[src/rtl/rf_wb_arbiter_if.sv]
// Writeback handshake and register-file write port bundle.
// master = requesters/rf side, slave = arbiter side.
interface rf_wb_arbiter_if #(
    parameter int DATA_W = 32,
    parameter int ADDR_W = 5
);
    logic              i_hold;
    logic              i_req0_valid;
    logic [ADDR_W-1:0] i_req0_addr;
    logic [DATA_W-1:0] i_req0_data;
    logic              o_req0_ready;
    logic              i_req1_valid;
    logic [ADDR_W-1:0] i_req1_addr;
    logic [DATA_W-1:0] i_req1_data;
    logic              o_req1_ready;
    logic              o_rd_wen;
    logic [ADDR_W-1:0] o_rd_waddr;
    logic [DATA_W-1:0] o_rd_wdata;

    modport master (
        output i_hold,
        output i_req0_valid, i_req0_addr, i_req0_data,
        input  o_req0_ready,
        output i_req1_valid, i_req1_addr, i_req1_data,
        input  o_req1_ready,
        input  o_rd_wen, o_rd_waddr, o_rd_wdata
    );

    modport slave (
        input  i_hold,
        input  i_req0_valid, i_req0_addr, i_req0_data,
        output o_req0_ready,
        input  i_req1_valid, i_req1_addr, i_req1_data,
        output o_req1_ready,
        output o_rd_wen, o_rd_waddr, o_rd_wdata
    );
endinterface

[src/rtl/rf_wb_arbiter.sv]
// Register-file writeback arbiter: fixed priority to req0 with a
// starvation override for req1. Optional stats via RF_WB_STATS_EN.
module rf_wb_arbiter #(
    parameter int DATA_W       = 32,
    parameter int ADDR_W       = 5,
    parameter int STARVE_LIMIT = 4
) (
    input  logic        i_clk,
    input  logic        i_rst_n,
    rf_wb_arbiter_if.slave bus,
    output logic [15:0] o_grant0_cnt,
    output logic [15:0] o_grant1_cnt,
    output logic [15:0] o_conflict_cnt
);
    localparam int SW = $clog2(STARVE_LIMIT + 1);
    localparam logic [SW-1:0] LIM = SW'(STARVE_LIMIT);

    logic [SW-1:0]     starve_q, starve_d;
    logic              wen_q, wen_d;
    logic [ADDR_W-1:0] waddr_q, waddr_d;
    logic [DATA_W-1:0] wdata_q, wdata_d;
    logic              gnt0, gnt1;
    logic              v0, v1;

    assign v0 = bus.i_req0_valid;
    assign v1 = bus.i_req1_valid;

    // Grant decision: stall, then starvation override, then fixed priority
    always_comb begin
        gnt0 = 1'b0;
        gnt1 = 1'b0;
        priority case (1'b1)
            bus.i_hold:              ;
            (v1 && starve_q == LIM): gnt1 = 1'b1;
            v0:                      gnt0 = 1'b1;
            v1:                      gnt1 = 1'b1;
            default:                 ;
        endcase
    end

    assign bus.o_req0_ready = gnt0;
    assign bus.o_req1_ready = gnt1;

    // Next-state for starvation counter and output stage
    always_comb begin
        starve_d = starve_q;
        wen_d    = 1'b0;
        waddr_d  = waddr_q;
        wdata_d  = wdata_q;
        if (!bus.i_hold) begin
            if (gnt1 || !v1)
                starve_d = '0;
            else if (starve_q != LIM)
                starve_d = starve_q + 1'b1;
        end
        if (gnt0) begin
            waddr_d = bus.i_req0_addr;
            wdata_d = bus.i_req0_data;
            wen_d   = (bus.i_req0_addr != '0);
        end else if (gnt1) begin
            waddr_d = bus.i_req1_addr;
            wdata_d = bus.i_req1_data;
            wen_d   = (bus.i_req1_addr != '0);
        end
    end

    // Registered write port and starvation state
    always_ff @(posedge i_clk or negedge i_rst_n) begin
        if (!i_rst_n) begin
            starve_q <= '0;
            wen_q    <= 1'b0;
            waddr_q  <= '0;
            wdata_q  <= '0;
        end else begin
            starve_q <= starve_d;
            wen_q    <= wen_d;
            waddr_q  <= waddr_d;
            wdata_q  <= wdata_d;
        end
    end

    assign bus.o_rd_wen   = wen_q;
    assign bus.o_rd_waddr = waddr_q;
    assign bus.o_rd_wdata = wdata_q;

`ifdef RF_WB_STATS_EN
    logic [15:0] g0_q, g1_q, cf_q;

    // Wrapping accept and conflict counters
    always_ff @(posedge i_clk or negedge i_rst_n) begin
        if (!i_rst_n) begin
            g0_q <= '0;
            g1_q <= '0;
            cf_q <= '0;
        end else begin
            if (gnt0)
                g0_q <= g0_q + 16'd1;
            if (gnt1)
                g1_q <= g1_q + 16'd1;
            if (v0 && v1 && !bus.i_hold)
                cf_q <= cf_q + 16'd1;
        end
    end

    assign o_grant0_cnt   = g0_q;
    assign o_grant1_cnt   = g1_q;
    assign o_conflict_cnt = cf_q;
`else
    assign o_grant0_cnt   = 16'h0;
    assign o_grant1_cnt   = 16'h0;
    assign o_conflict_cnt = 16'h0;
`endif
endmodule
[src/flat_wrapper.sv]
// flat-port wrapper written by rule: the top's interface ports become plain ports
module rf_wb_arbiter_flat 
#(
    parameter int DATA_W       = 32,
    parameter int ADDR_W       = 5,
    parameter int STARVE_LIMIT = 4
)
  (i_clk, i_rst_n, o_grant0_cnt, o_grant1_cnt, o_conflict_cnt, bus_i_hold, bus_i_req0_valid, bus_i_req0_addr, bus_i_req0_data, bus_o_req0_ready, bus_i_req1_valid, bus_i_req1_addr, bus_i_req1_data, bus_o_req1_ready, bus_o_rd_wen, bus_o_rd_waddr, bus_o_rd_wdata);
  rf_wb_arbiter_if #(.DATA_W(DATA_W), .ADDR_W(ADDR_W)) bus_i ();
  input  logic i_clk;
  input  logic i_rst_n;
  output logic [15:0] o_grant0_cnt;
  output logic [15:0] o_grant1_cnt;
  output logic [15:0] o_conflict_cnt;
  input wire logic [$bits(bus_i.i_hold)-1:0] bus_i_hold;
  input wire logic [$bits(bus_i.i_req0_valid)-1:0] bus_i_req0_valid;
  input wire logic [$bits(bus_i.i_req0_addr)-1:0] bus_i_req0_addr;
  input wire logic [$bits(bus_i.i_req0_data)-1:0] bus_i_req0_data;
  output wire logic [$bits(bus_i.o_req0_ready)-1:0] bus_o_req0_ready;
  input wire logic [$bits(bus_i.i_req1_valid)-1:0] bus_i_req1_valid;
  input wire logic [$bits(bus_i.i_req1_addr)-1:0] bus_i_req1_addr;
  input wire logic [$bits(bus_i.i_req1_data)-1:0] bus_i_req1_data;
  output wire logic [$bits(bus_i.o_req1_ready)-1:0] bus_o_req1_ready;
  output wire logic [$bits(bus_i.o_rd_wen)-1:0] bus_o_rd_wen;
  output wire logic [$bits(bus_i.o_rd_waddr)-1:0] bus_o_rd_waddr;
  output wire logic [$bits(bus_i.o_rd_wdata)-1:0] bus_o_rd_wdata;
  assign bus_i.i_hold = bus_i_hold;
  assign bus_i.i_req0_valid = bus_i_req0_valid;
  assign bus_i.i_req0_addr = bus_i_req0_addr;
  assign bus_i.i_req0_data = bus_i_req0_data;
  assign bus_o_req0_ready = bus_i.o_req0_ready;
  assign bus_i.i_req1_valid = bus_i_req1_valid;
  assign bus_i.i_req1_addr = bus_i_req1_addr;
  assign bus_i.i_req1_data = bus_i_req1_data;
  assign bus_o_req1_ready = bus_i.o_req1_ready;
  assign bus_o_rd_wen = bus_i.o_rd_wen;
  assign bus_o_rd_waddr = bus_i.o_rd_waddr;
  assign bus_o_rd_wdata = bus_i.o_rd_wdata;
  rf_wb_arbiter #(.DATA_W(DATA_W), .ADDR_W(ADDR_W), .STARVE_LIMIT(STARVE_LIMIT)) u_core (.i_clk(i_clk), .i_rst_n(i_rst_n), .bus(bus_i), .o_grant0_cnt(o_grant0_cnt), .o_grant1_cnt(o_grant1_cnt), .o_conflict_cnt(o_conflict_cnt));
endmodule
[config.mk]
export PLATFORM = asap7
export DESIGN_NAME = rf_wb_arbiter_flat
export DESIGN_NICKNAME = d
export VERILOG_FILES = /design/src/rtl/rf_wb_arbiter_if.sv /design/src/rtl/rf_wb_arbiter.sv /design/src/flat_wrapper.sv
export SDC_FILE = /design/constraint.sdc
export NUM_CORES = 1
export LEC_CHECK = 0
export BUFFER_PORTS_ARGS = -buffer_cell BUFx2_ASAP7_75t_R
export CAP_MARGIN = 0
export CELL_PAD_IN_SITES_DETAIL_PLACEMENT = 1
export CELL_PAD_IN_SITES_GLOBAL_PLACEMENT = 2
export CORE_MARGIN = 1.2
export CORE_UTILIZATION = 27
export CORNER = TC
export CTS_CLUSTER_SIZE = 16
export DETAILED_ROUTE_END_ITERATION = 16
export PLACE_DENSITY_LB_ADDON = 0.1
export SYNTH_ARGS = -nofsm -noshare
export SYNTH_HDL_FRONTEND = slang
export SYNTH_SLANG_ARGS = --single-unit
[constraint.sdc]
# times in ps, capacitances in fF
create_clock -name i_clk -period 280 [get_ports i_clk]
set_clock_uncertainty 15 [all_clocks]
set_input_delay 84 -clock i_clk [delete_from_list [all_inputs] [get_ports i_clk]]
set_output_delay 84 -clock i_clk [all_outputs]
set_load 10 [all_outputs]
==> impl_metrics.ini, run 1 <==
[yosys]
yosysUniqueCellTypes = 26
synthMostInstantiatedCell = BUFx2
synthCells = 328
synthDominantCellAreaShare_pct = 38.48
syn_area_um2 = 40.39
synth_area_leader_cell = DFFASRHQNx1
ys_warn_count = 1
synth-async-reset-ratio_pct = 100.0
synth_ff_type = DFFASRHQNx1
synthTopCellsByArea = DFFASRHQNx1, BUFx2, OA211x2
ys_ff_latch = 41
ys_top_cells_by_count = BUFx2, INVx1, DFFASRHQNx1, OA211x2, OR4x1
seq_area_frac_synth_pct = 38.48
syn_avg_cell_area_um2 = 0.1231

[global_route]
grt_usage_pct = 6.677
grt_overflow = 0
grt_first_pass_wirelength_um = 1790
grt_max_degree = 41
grt_pass1_vias = 3420

[layout]
layout-drive-gt1-share_pct = 47.36
diodes = 0
final_nets = 570
area_growth_pct = 32.56
regArea_um2 = 15.54
fin_cells = 580
fillers = 979
multi_input_area_um2 = 16.81

[timing]
finalSetupViolations = 2
min_period_over_period_pct = 115.7
finalMaxSlewViolations = 0
whs_ps = 13.52
rsz0062_at_grt = yes
setup_ws_ps = -43.84
tightest_slew_ps = 105.6
hold_viol = 0
max_freq_ghz = 3.088
fin_crit_ps = 323.8
relSlewSlack_pct = 67.01

[setup_path]
crit_path_top_delay_cell = DFFASRHQNx1
slowest_delay_ps = 68
critPathArrivalTime_ps = 225
ff2ff_setup_slack_ps = 19
ff2ff_path_depth = 6
regToRegEndpoint = u_core.bus.o_rd_wdata[30]
critPathKind = reg -> out
crit_path_cell_trace = INVx2 > AND4x2 > NOR2x2 > BUFx6f
required_ps = 181
critical_path.endpoint_type = output pin
crit_path_start_kind = flip-flop
cp_max_fo = 3
r2r_start = u_core.starve_q[2]

[placement]
place_congestion = 0.5194
portBuffers = 118
dp_cells = 568
dpl.hpwl_um = 871.9

[detailed_routing]
ant_nets = 0
drt_first_pass_iters = 3
wl_m4_um = 114
routedWlPerCell_um = 2.048
post-route-drc-count = 0
routed-wl-m3_um = 496
m2_length_um = 489
drt_iter0_drc = 83
wl_um = 1188
viasPerCell = 5.853
num_vias = 3395

[power]
power.switching_uw = 273.3
p_leak_nw = 37.29
sequentialPowerShare_pct = 31.4
power_density_nw_per_um2 = 11570
p_sw_share_pct = 44.13
combPwrFrac_pct = 48.4
peakVddDrop_v = 0.002000
intPower_uw = 346.0
p_clk_share_pct = 20.2

[clock_network]
cts_tree = built
clock-sinks = 41
numCtsBuffers = 5
clock_path_buffers = 2
clk_pin_slew_ps = 26
clk_latency_ps = 58
cts_max_level = 2
cts_root_buf = BUFx4

[outcome]
outcome = finished, violations left
violations = setup timing

[die]
dieHeight_um = 14.63
fp.dieW_um = 14.63
start_util_pct = 27.98
die_area_um2 = 214.0
fp.coreArea_um2 = 144.3
num_io_pins = 167
rows = 44

[worst_hold_path]
hold_class = in -> async

[flow_run]
maxCapViolCount = 0
[layout make-up]
class,instances,area share (%)
clock buffer,8,1.852
inverter,44,3.704
multi-input combinational,169,31.40
sequential,41,29.03
tap,88,4.793
tie,89,7.271
timing repair buffer,141,21.95
[what timing repair did]
action                                  CTS  global route
endpoints found under the hold margin     0             0
resized for setup                        13            29
pin swaps                                 1             0
setup buffers                             0             4
hold buffers                              0             0
endpoints found under the setup margin    9            33
[power groups by stage]
stage / clock (mW) / combinational [mW] / sequential [mW]
after floorplan: 0 / 0.235 / 0.198
after global placement: 0 / 0.288 / 0.199
after detailed placement: 0 / 0.288 / 0.199
after CTS: 0.128 / 0.291 / 0.195
after global routing: 0.132 / 0.311 / 0.196
final: 0.125 / 0.300 / 0.194
[per-stage QoR]
stage               TNS, ps  utilization [%]  power [mW]  setup slack (ps)  cell area (um2)
detailed placement   -118.2            35.70      0.4868            -14.62            51.53
finish               -81.54            37.09      0.6193            -43.84            53.54
global placement     -158.0            35.70      0.4870            -14.84            51.53
CTS                  -90.40            36.56      0.6137            -48.07            52.77
global route         -95.87            37.09      0.6400            -51.82            53.54
floorplan                 0                -      0.4326             1.165            44.38
[worst max-delay path by stage]
stage,slack (ps),end,start
after floorplan,1,bus_o_req1_ready,bus_i_req0_valid
after global placement,-15,bus_o_req0_ready,bus_i_req1_valid
after detailed placement,-15,bus_o_req0_ready,bus_i_req1_valid
after CTS,-48,bus_o_req0_ready,u_core.starve_q[2]
after global routing,-52,bus_o_req0_ready,u_core.starve_q[2]
final,-44,bus_o_req0_ready,u_core.starve_q[2]
[sequential cells by signal (all words and copies together) (netlist names)]
name,cells
u_core.starve_q,3
u_core.bus.o_rd_wen,1
u_core.bus.o_rd_waddr,5
u_core.bus.o_rd_wdata,32
[cell families (layout without fill, tap and decap cells)]
group | after synthesis | after routing | synth area share [%]
other | 2 | 89 | 0.2166
AOI/OAI and AO/OA | 45 | 45 | 12.78
DFF | 41 | 41 | 38.48
xor gates and xnor gates | 1 | 1 | 0.3971
and+or+nand+nor | 123 | 123 | 28.45
buffers and inverters | 116 | 193 | 19.68
[critical path: cells and delay by family, from the launching register on]
kind / cells / cell delay, ps
buffers and inverters: 2 / 41
AND/OR/NAND/NOR: 2 / 55
flip-flops: 1 / 68
[routing by layer]
metal  global-route usage (%)  vias up  part of all wire [%]
M2                      14.89     1803                    41
M7                          0        -                     0
M4                      3.003       90                   9.6
M6                          0        0                     0
M5                      3.191        0                   7.3
M3                      11.92      222                    42
M1                          -     1280                     -
[layout by cell type (no fill, tap or decap)]
master       instances
AND3x1               2
AND4x1               3
AND4x2               1
AO21x1               2
AO32x1               1
BUFx10               3
BUFx2               81
BUFx3               52
BUFx4                5
BUFx6f               8
DFFASRHQNx1         41
INVx1               41
INVx2                2
INVx3                1
NAND2x1             38
NOR2x2               1
OA211x2             39
OA21x2               2
OAI21x1              1
OR2x2               37
OR3x1                1
OR4x1               39
OR5x1                1
TIEHIx1             41
TIELOx1             48
XOR2x2               1
Power figures use the tool's default switching activity.
==> inputs of run 2 (changes only) <==
==> constraint.sdc (replaced) <==
# times in ps, capacitances in fF
create_clock -name i_clk -period 280 [get_ports i_clk]
set_clock_uncertainty 15 [all_clocks]
set_input_delay 42 -clock i_clk [delete_from_list [all_inputs] [get_ports i_clk]]
set_output_delay 42 -clock i_clk [all_outputs]
set_load 10 [all_outputs]
==> run 2 against run 1 <==
- the flow still finishes with violations (setup timing)
- via count down 0.80%
- wire length shrank 0.25%
- die area unchanged
- maximum frequency rose by 12%
- count of clock-buffer cells in the layout down 1
- worst hold slack got worse by 12 ps
- non-clock buffer count down 9
- combinational power is 5% lower
- clock power is 16% lower
- critical path depth unchanged
- largest power group unchanged
==> impl_metrics.ini, run 2 (synthesized netlist as in run 1, its figures left out) <==
[outcome]
outcome = finished, violations left
violations = setup timing

[setup_path]
cp_max_fo = 4
slowest_delay_ps = 68
cp.depth = 4
critPathKind = reg -> out
critPathArrivalTime_ps = 232
critical_path.endpoint_type = output pin
required_ps = 223
crit_path_top_delay_cell = DFFASRHQNx1
crit_path_start_kind = flip-flop
path_buf_inv = 2
crit_path_cell_trace = INVx2 > AND4x2 > NOR2x2 > BUFx6f
ff2ff_path_depth = 5
crit_family = flip-flops

[power]
p_sw_share_pct = 46.05
power_density_nw_per_um2 = 11310
finalPower_uw = 584.4
power.switching_uw = 269.1
combPwrFrac_pct = 48.5
p_leak_nw = 33.83
intPower_uw = 315.2
sequentialPowerShare_pct = 33.5
p_clk_share_pct = 18.0
peakVddDrop_v = 0.002206

[detailed_routing]
routedWlPerCell_um = 2.079
wl_um = 1185
wl_m4_um = 113
routed-wl-m3_um = 490
num_vias = 3368
ant_nets = 0
m2_length_um = 492
drt_iter0_drc = 55
drt_first_pass_iters = 2
post-route-drc-count = 0
viasPerCell = 5.909

[layout]
layout-drive-gt1-share_pct = 46.06
design_area_um2 = 51.67
mostFrequentLayoutCells = BUFx2, TIELOx1, INVx1, DFFASRHQNx1, TIEHIx1
final_nets = 561
area_growth_pct = 27.94
largest_reg_flops = 32
finish.utilization_pct = 35.80
layout_commonest_cell = BUFx2
fin_cells = 570
diodes = 0

[die]
start_util_pct = 27.98
fp.coreArea_um2 = 144.3
fp.dieW_um = 14.63
rows = 44
num_io_pins = 167
die_area_um2 = 214.0
dieHeight_um = 14.63

[clock_network]
clock-sinks = 41
clock_path_buffers = 2
clk_pin_slew_ps = 26
clk_latency_ps = 57
cts_tree = built
numCtsBuffers = 5
cts_max_level = 2
cts_root_buf = BUFx4

[timing]
max_freq_ghz = 3.462
setup_tns_ps = -8.823
finalSetupViolations = 1
fin_crit_ps = 288.8
rsz0062_at_grt = yes
relSlewSlack_pct = 36.03
tightest_slew_ps = 204.7
min_period_over_period_pct = 103.2
finalMaxSlewViolations = 0
hold_viol = 0
setup_ws_ps = -8.823

[placement]
place_congestion = 0.5282
dpl.hpwl_um = 863.7
dp_cells = 559
placed_cell_area_um2 = 50.43
portBuffers = 118

[global_route]
grt_first_pass_wirelength_um = 1778
grt_overflow = 0
grt_usage_pct = 6.637
grt_pass1_vias = 3437
grt_max_degree = 42

[flow_run]
maxCapViolCount = 0

[worst_hold_path]
hold_class = in -> async
run 2: final timing paths:
check,to,slack (ps),from
worst max-delay path,bus_o_req0_ready,-9,u_core.starve_q[2]
worst min-delay path,u_core.bus.o_rd_wdata[5],1,i_rst_n
worst max register to register,u_core.bus.o_rd_wdata[18],27,u_core.starve_q[2]
worst min register to register,u_core.starve_q[2],63,u_core.starve_q[2]
max in group asynchronous,u_core.bus.o_rd_wdata[23],204,i_rst_n
min in group i_clk,u_core.starve_q[2],3,bus_i_req0_valid
run 2: timing repair:
item                                    CTS  global route
endpoints found under the hold margin     0             1
pin swaps                                 0             1
setup buffers                             2             1
gates resized for setup                   6             0
hold buffers                              0             1
endpoints found under the setup margin    2             2
run 2: layout make-up:
class                   instances  area (um2)
inverters                      44       1.968
fillers                       960       92.67
clock buffers                   7      0.7582
well taps                      88       2.566
repair buffers                132       10.13
tie cells                      89       3.893
flip-flops and latches         41       15.54
multi-input cells             169       16.81
run 2: per-stage QoR:
stage	setup WS (ps)	hold slack, ps
detailed placement	30.93	65.54
global route	-16.61	1.987
finish	-8.823	1.139
floorplan	30.87	5.837
global placement	33.15	65.33
CTS	-8.999	0.5846
run 2: worst register-to-register path, stage delays in order, from the launching register on:
cell,delay [ps]
DFFASRHQNx1,68
INVx2,17
AND4x2,44
NOR2x2,17
BUFx3,39
OA211x2,47
run 2: power groups by stage:
stage | Clock (mW) | Sequential (mW) | Combinational (mW)
2_1_floorplan | 0 | 0.198 | 0.234
3_3_place_gp | 0 | 0.201 | 0.280
3_5_place_dp | 0 | 0.200 | 0.281
4_1_cts | 0.108 | 0.196 | 0.283
5_1_grt | 0.113 | 0.198 | 0.295
6_report | 0.105 | 0.196 | 0.284
run 2: routing by layer:
layer / vias to the layer above / global-route usage, % / part of all wire [%]
M7: - / 0 / 0
M6: 0 / 0 / 0
M3: 218 / 11.82 / 41
M5: 0 / 3.133 / 7.4
M1: 1261 / - / -
M4: 90 / 3.152 / 9.5
M2: 1799 / 14.71 / 42
==> inputs of run 3 (changes only) <==
RECOVER_POWER = 50   (was unset)
==> run 3 against run 2 <==
- the flow still finishes with violations (setup timing)
- power about the same
- sequential share of layout area is essentially flat
- clock power about the same
- register-to-register slack barely moved
- critical endpoint unchanged
- largest cell class unchanged
==> impl_metrics.ini, run 3 (synthesized netlist as in run 1, its figures left out) <==
[timing]
setup_tns_ps = -8.822
whs_ps = 1.139
finalMaxSlewViolations = 0
setup_ws_ps = -8.822
tightest_slew_ps = 204.7
max_freq_ghz = 3.462
fin_crit_ps = 288.8
min_period_over_period_pct = 103.2
rsz0062_at_grt = yes
hold_viol = 0
relSlewSlack_pct = 36.03
finalSetupViolations = 1

[detailed_routing]
routedWlPerCell_um = 2.079
wl_um = 1185
viasPerCell = 5.909
num_vias = 3368
post-route-drc-count = 0
ant_nets = 0
drt_first_pass_iters = 2
drt_iter0_drc = 55

[power]
p_clk_share_pct = 18.0
p_leak_nw = 33.73
intPower_uw = 314.9
peakVddDrop_v = 0.002205
p_sw_share_pct = 46.07
finalPower_uw = 584.1
power.switching_uw = 269.1
power_density_nw_per_um2 = 11310
combPwrFrac_pct = 48.5
sequentialPowerShare_pct = 33.5

[setup_path]
cp_max_fo = 4
crit_path_top_delay_cell = DFFASRHQNx1
path_buf_inv = 2
critPathArrivalTime_ps = 232
crit_path_cell_trace = INVx2 > AND4x2 > NOR2x2 > BUFx6f
critical_path.endpoint_type = output pin
slowest_delay_ps = 68
required_ps = 223
crit_family = flip-flops
crit_path_start_kind = flip-flop
critPathKind = reg -> out

[layout]
largest_reg_flops = 32
finish.utilization_pct = 35.78
final_nets = 561
mostFrequentLayoutCells = BUFx2, TIELOx1, INVx1, DFFASRHQNx1, TIEHIx1
design_area_um2 = 51.64
layout_commonest_cell = BUFx2
layout-drive-gt1-share_pct = 46.06
regArea_um2 = 15.54
multi_input_area_um2 = 16.81
fillers = 961
diodes = 0
area_growth_pct = 27.87

[placement]
dpl.hpwl_um = 863.7
portBuffers = 118
place_congestion = 0.5282
placed_cell_area_um2 = 50.43

[die]
fp.coreArea_um2 = 144.3
rows = 44
dieHeight_um = 14.63
fp.dieW_um = 14.63
num_io_pins = 167
start_util_pct = 27.98
die_area_um2 = 214.0

[clock_network]
cts_root_buf = BUFx4
clock-sinks = 41
cts_tree = built
numCtsBuffers = 5
clk_latency_ps = 57
cts_max_level = 2
clk_pin_slew_ps = 26
clock_path_buffers = 2

[worst_hold_path]
hold_class = in -> async

[global_route]
grt_max_degree = 42
grt_usage_pct = 6.637
grt_overflow = 0
grt_pass1_vias = 3437
grt_first_pass_wirelength_um = 1778

[outcome]
violations = setup timing
outcome = finished, violations left

[flow_run]
maxCapViolCount = 0
## run 3: layout make-up
class | count | share of cell area [%]
Multi-Input combinational cell | 169 | 32.55
Sequential cell | 41 | 30.10
Timing Repair Buffer | 132 | 19.57
Tie cell | 89 | 7.538
Tap cell | 88 | 4.969
Inverter | 44 | 3.811
Clock buffer | 7 | 1.468
## run 3: power groups by stage
stage                     Sequential [mW]  Clock (mW)  Combinational [mW]
after floorplan                     0.198           0               0.234
after global placement              0.201           0               0.280
after detailed placement            0.200           0               0.281
after CTS                           0.196       0.108               0.283
after global routing                0.198       0.113               0.295
final                               0.196       0.105               0.283
## run 3: routing by layer
layer  wire length, um  vias to the layer above  global-route usage, %  share of wire, %
M6                   0                        0                      0                 0
M2                 492                     1799                  14.71                42
M3                 490                      218                  11.82                41
M7                   0                        -                      0                 0
M4                 113                       90                  3.152               9.5
M1                   -                     1261                      -                 -
M5                  88                        0                  3.133               7.4
## run 3: through the flow
step | instances | setup slack (ps)
4_1_cts | 568 | -8.999
3_5_place_dp | 559 | 30.93
6_report | 570 | -8.822
3_3_place_gp | 559 | 33.15
2_1_floorplan | 415 | 30.87
5_1_grt | 570 | -16.61
## run 3: repair_timing
| item | CTS | global route |
|---|---|---|
| gates resized for setup | 6 | 0 |
| setup buffers | 2 | 1 |
| hold endpoints to repair | 0 | 1 |
| hold buffers | 0 | 1 |
| endpoints found under the setup margin | 2 | 2 |
| pin swaps | 0 | 1 |
## run 3: worst reg2reg max path: cells and delay by family, from the launching register on
kind | cells | stage delay (ps)
buf+inv | 2 | 56
simple gates | 2 | 61
flops | 1 | 68
compound gates | 1 | 47
## run 3: path summary, 6_finish.rpt
path / from / end / slack [ps] / cells after the start
max in group asynchronous: i_rst_n / u_core.bus.o_rd_wdata[23] / 204 / 1
worst max-delay path: u_core.starve_q[2] / bus_o_req0_ready / -9 / 4
worst max register to register: u_core.starve_q[2] / u_core.bus.o_rd_wdata[18] / 27 / 5
min in group i_clk: bus_i_req0_valid / u_core.starve_q[2] / 3 / 2
worst min-delay path: i_rst_n / u_core.bus.o_rd_wdata[5] / 1 / 1
worst min register to register: u_core.starve_q[2] / u_core.starve_q[2] / 63 / 2
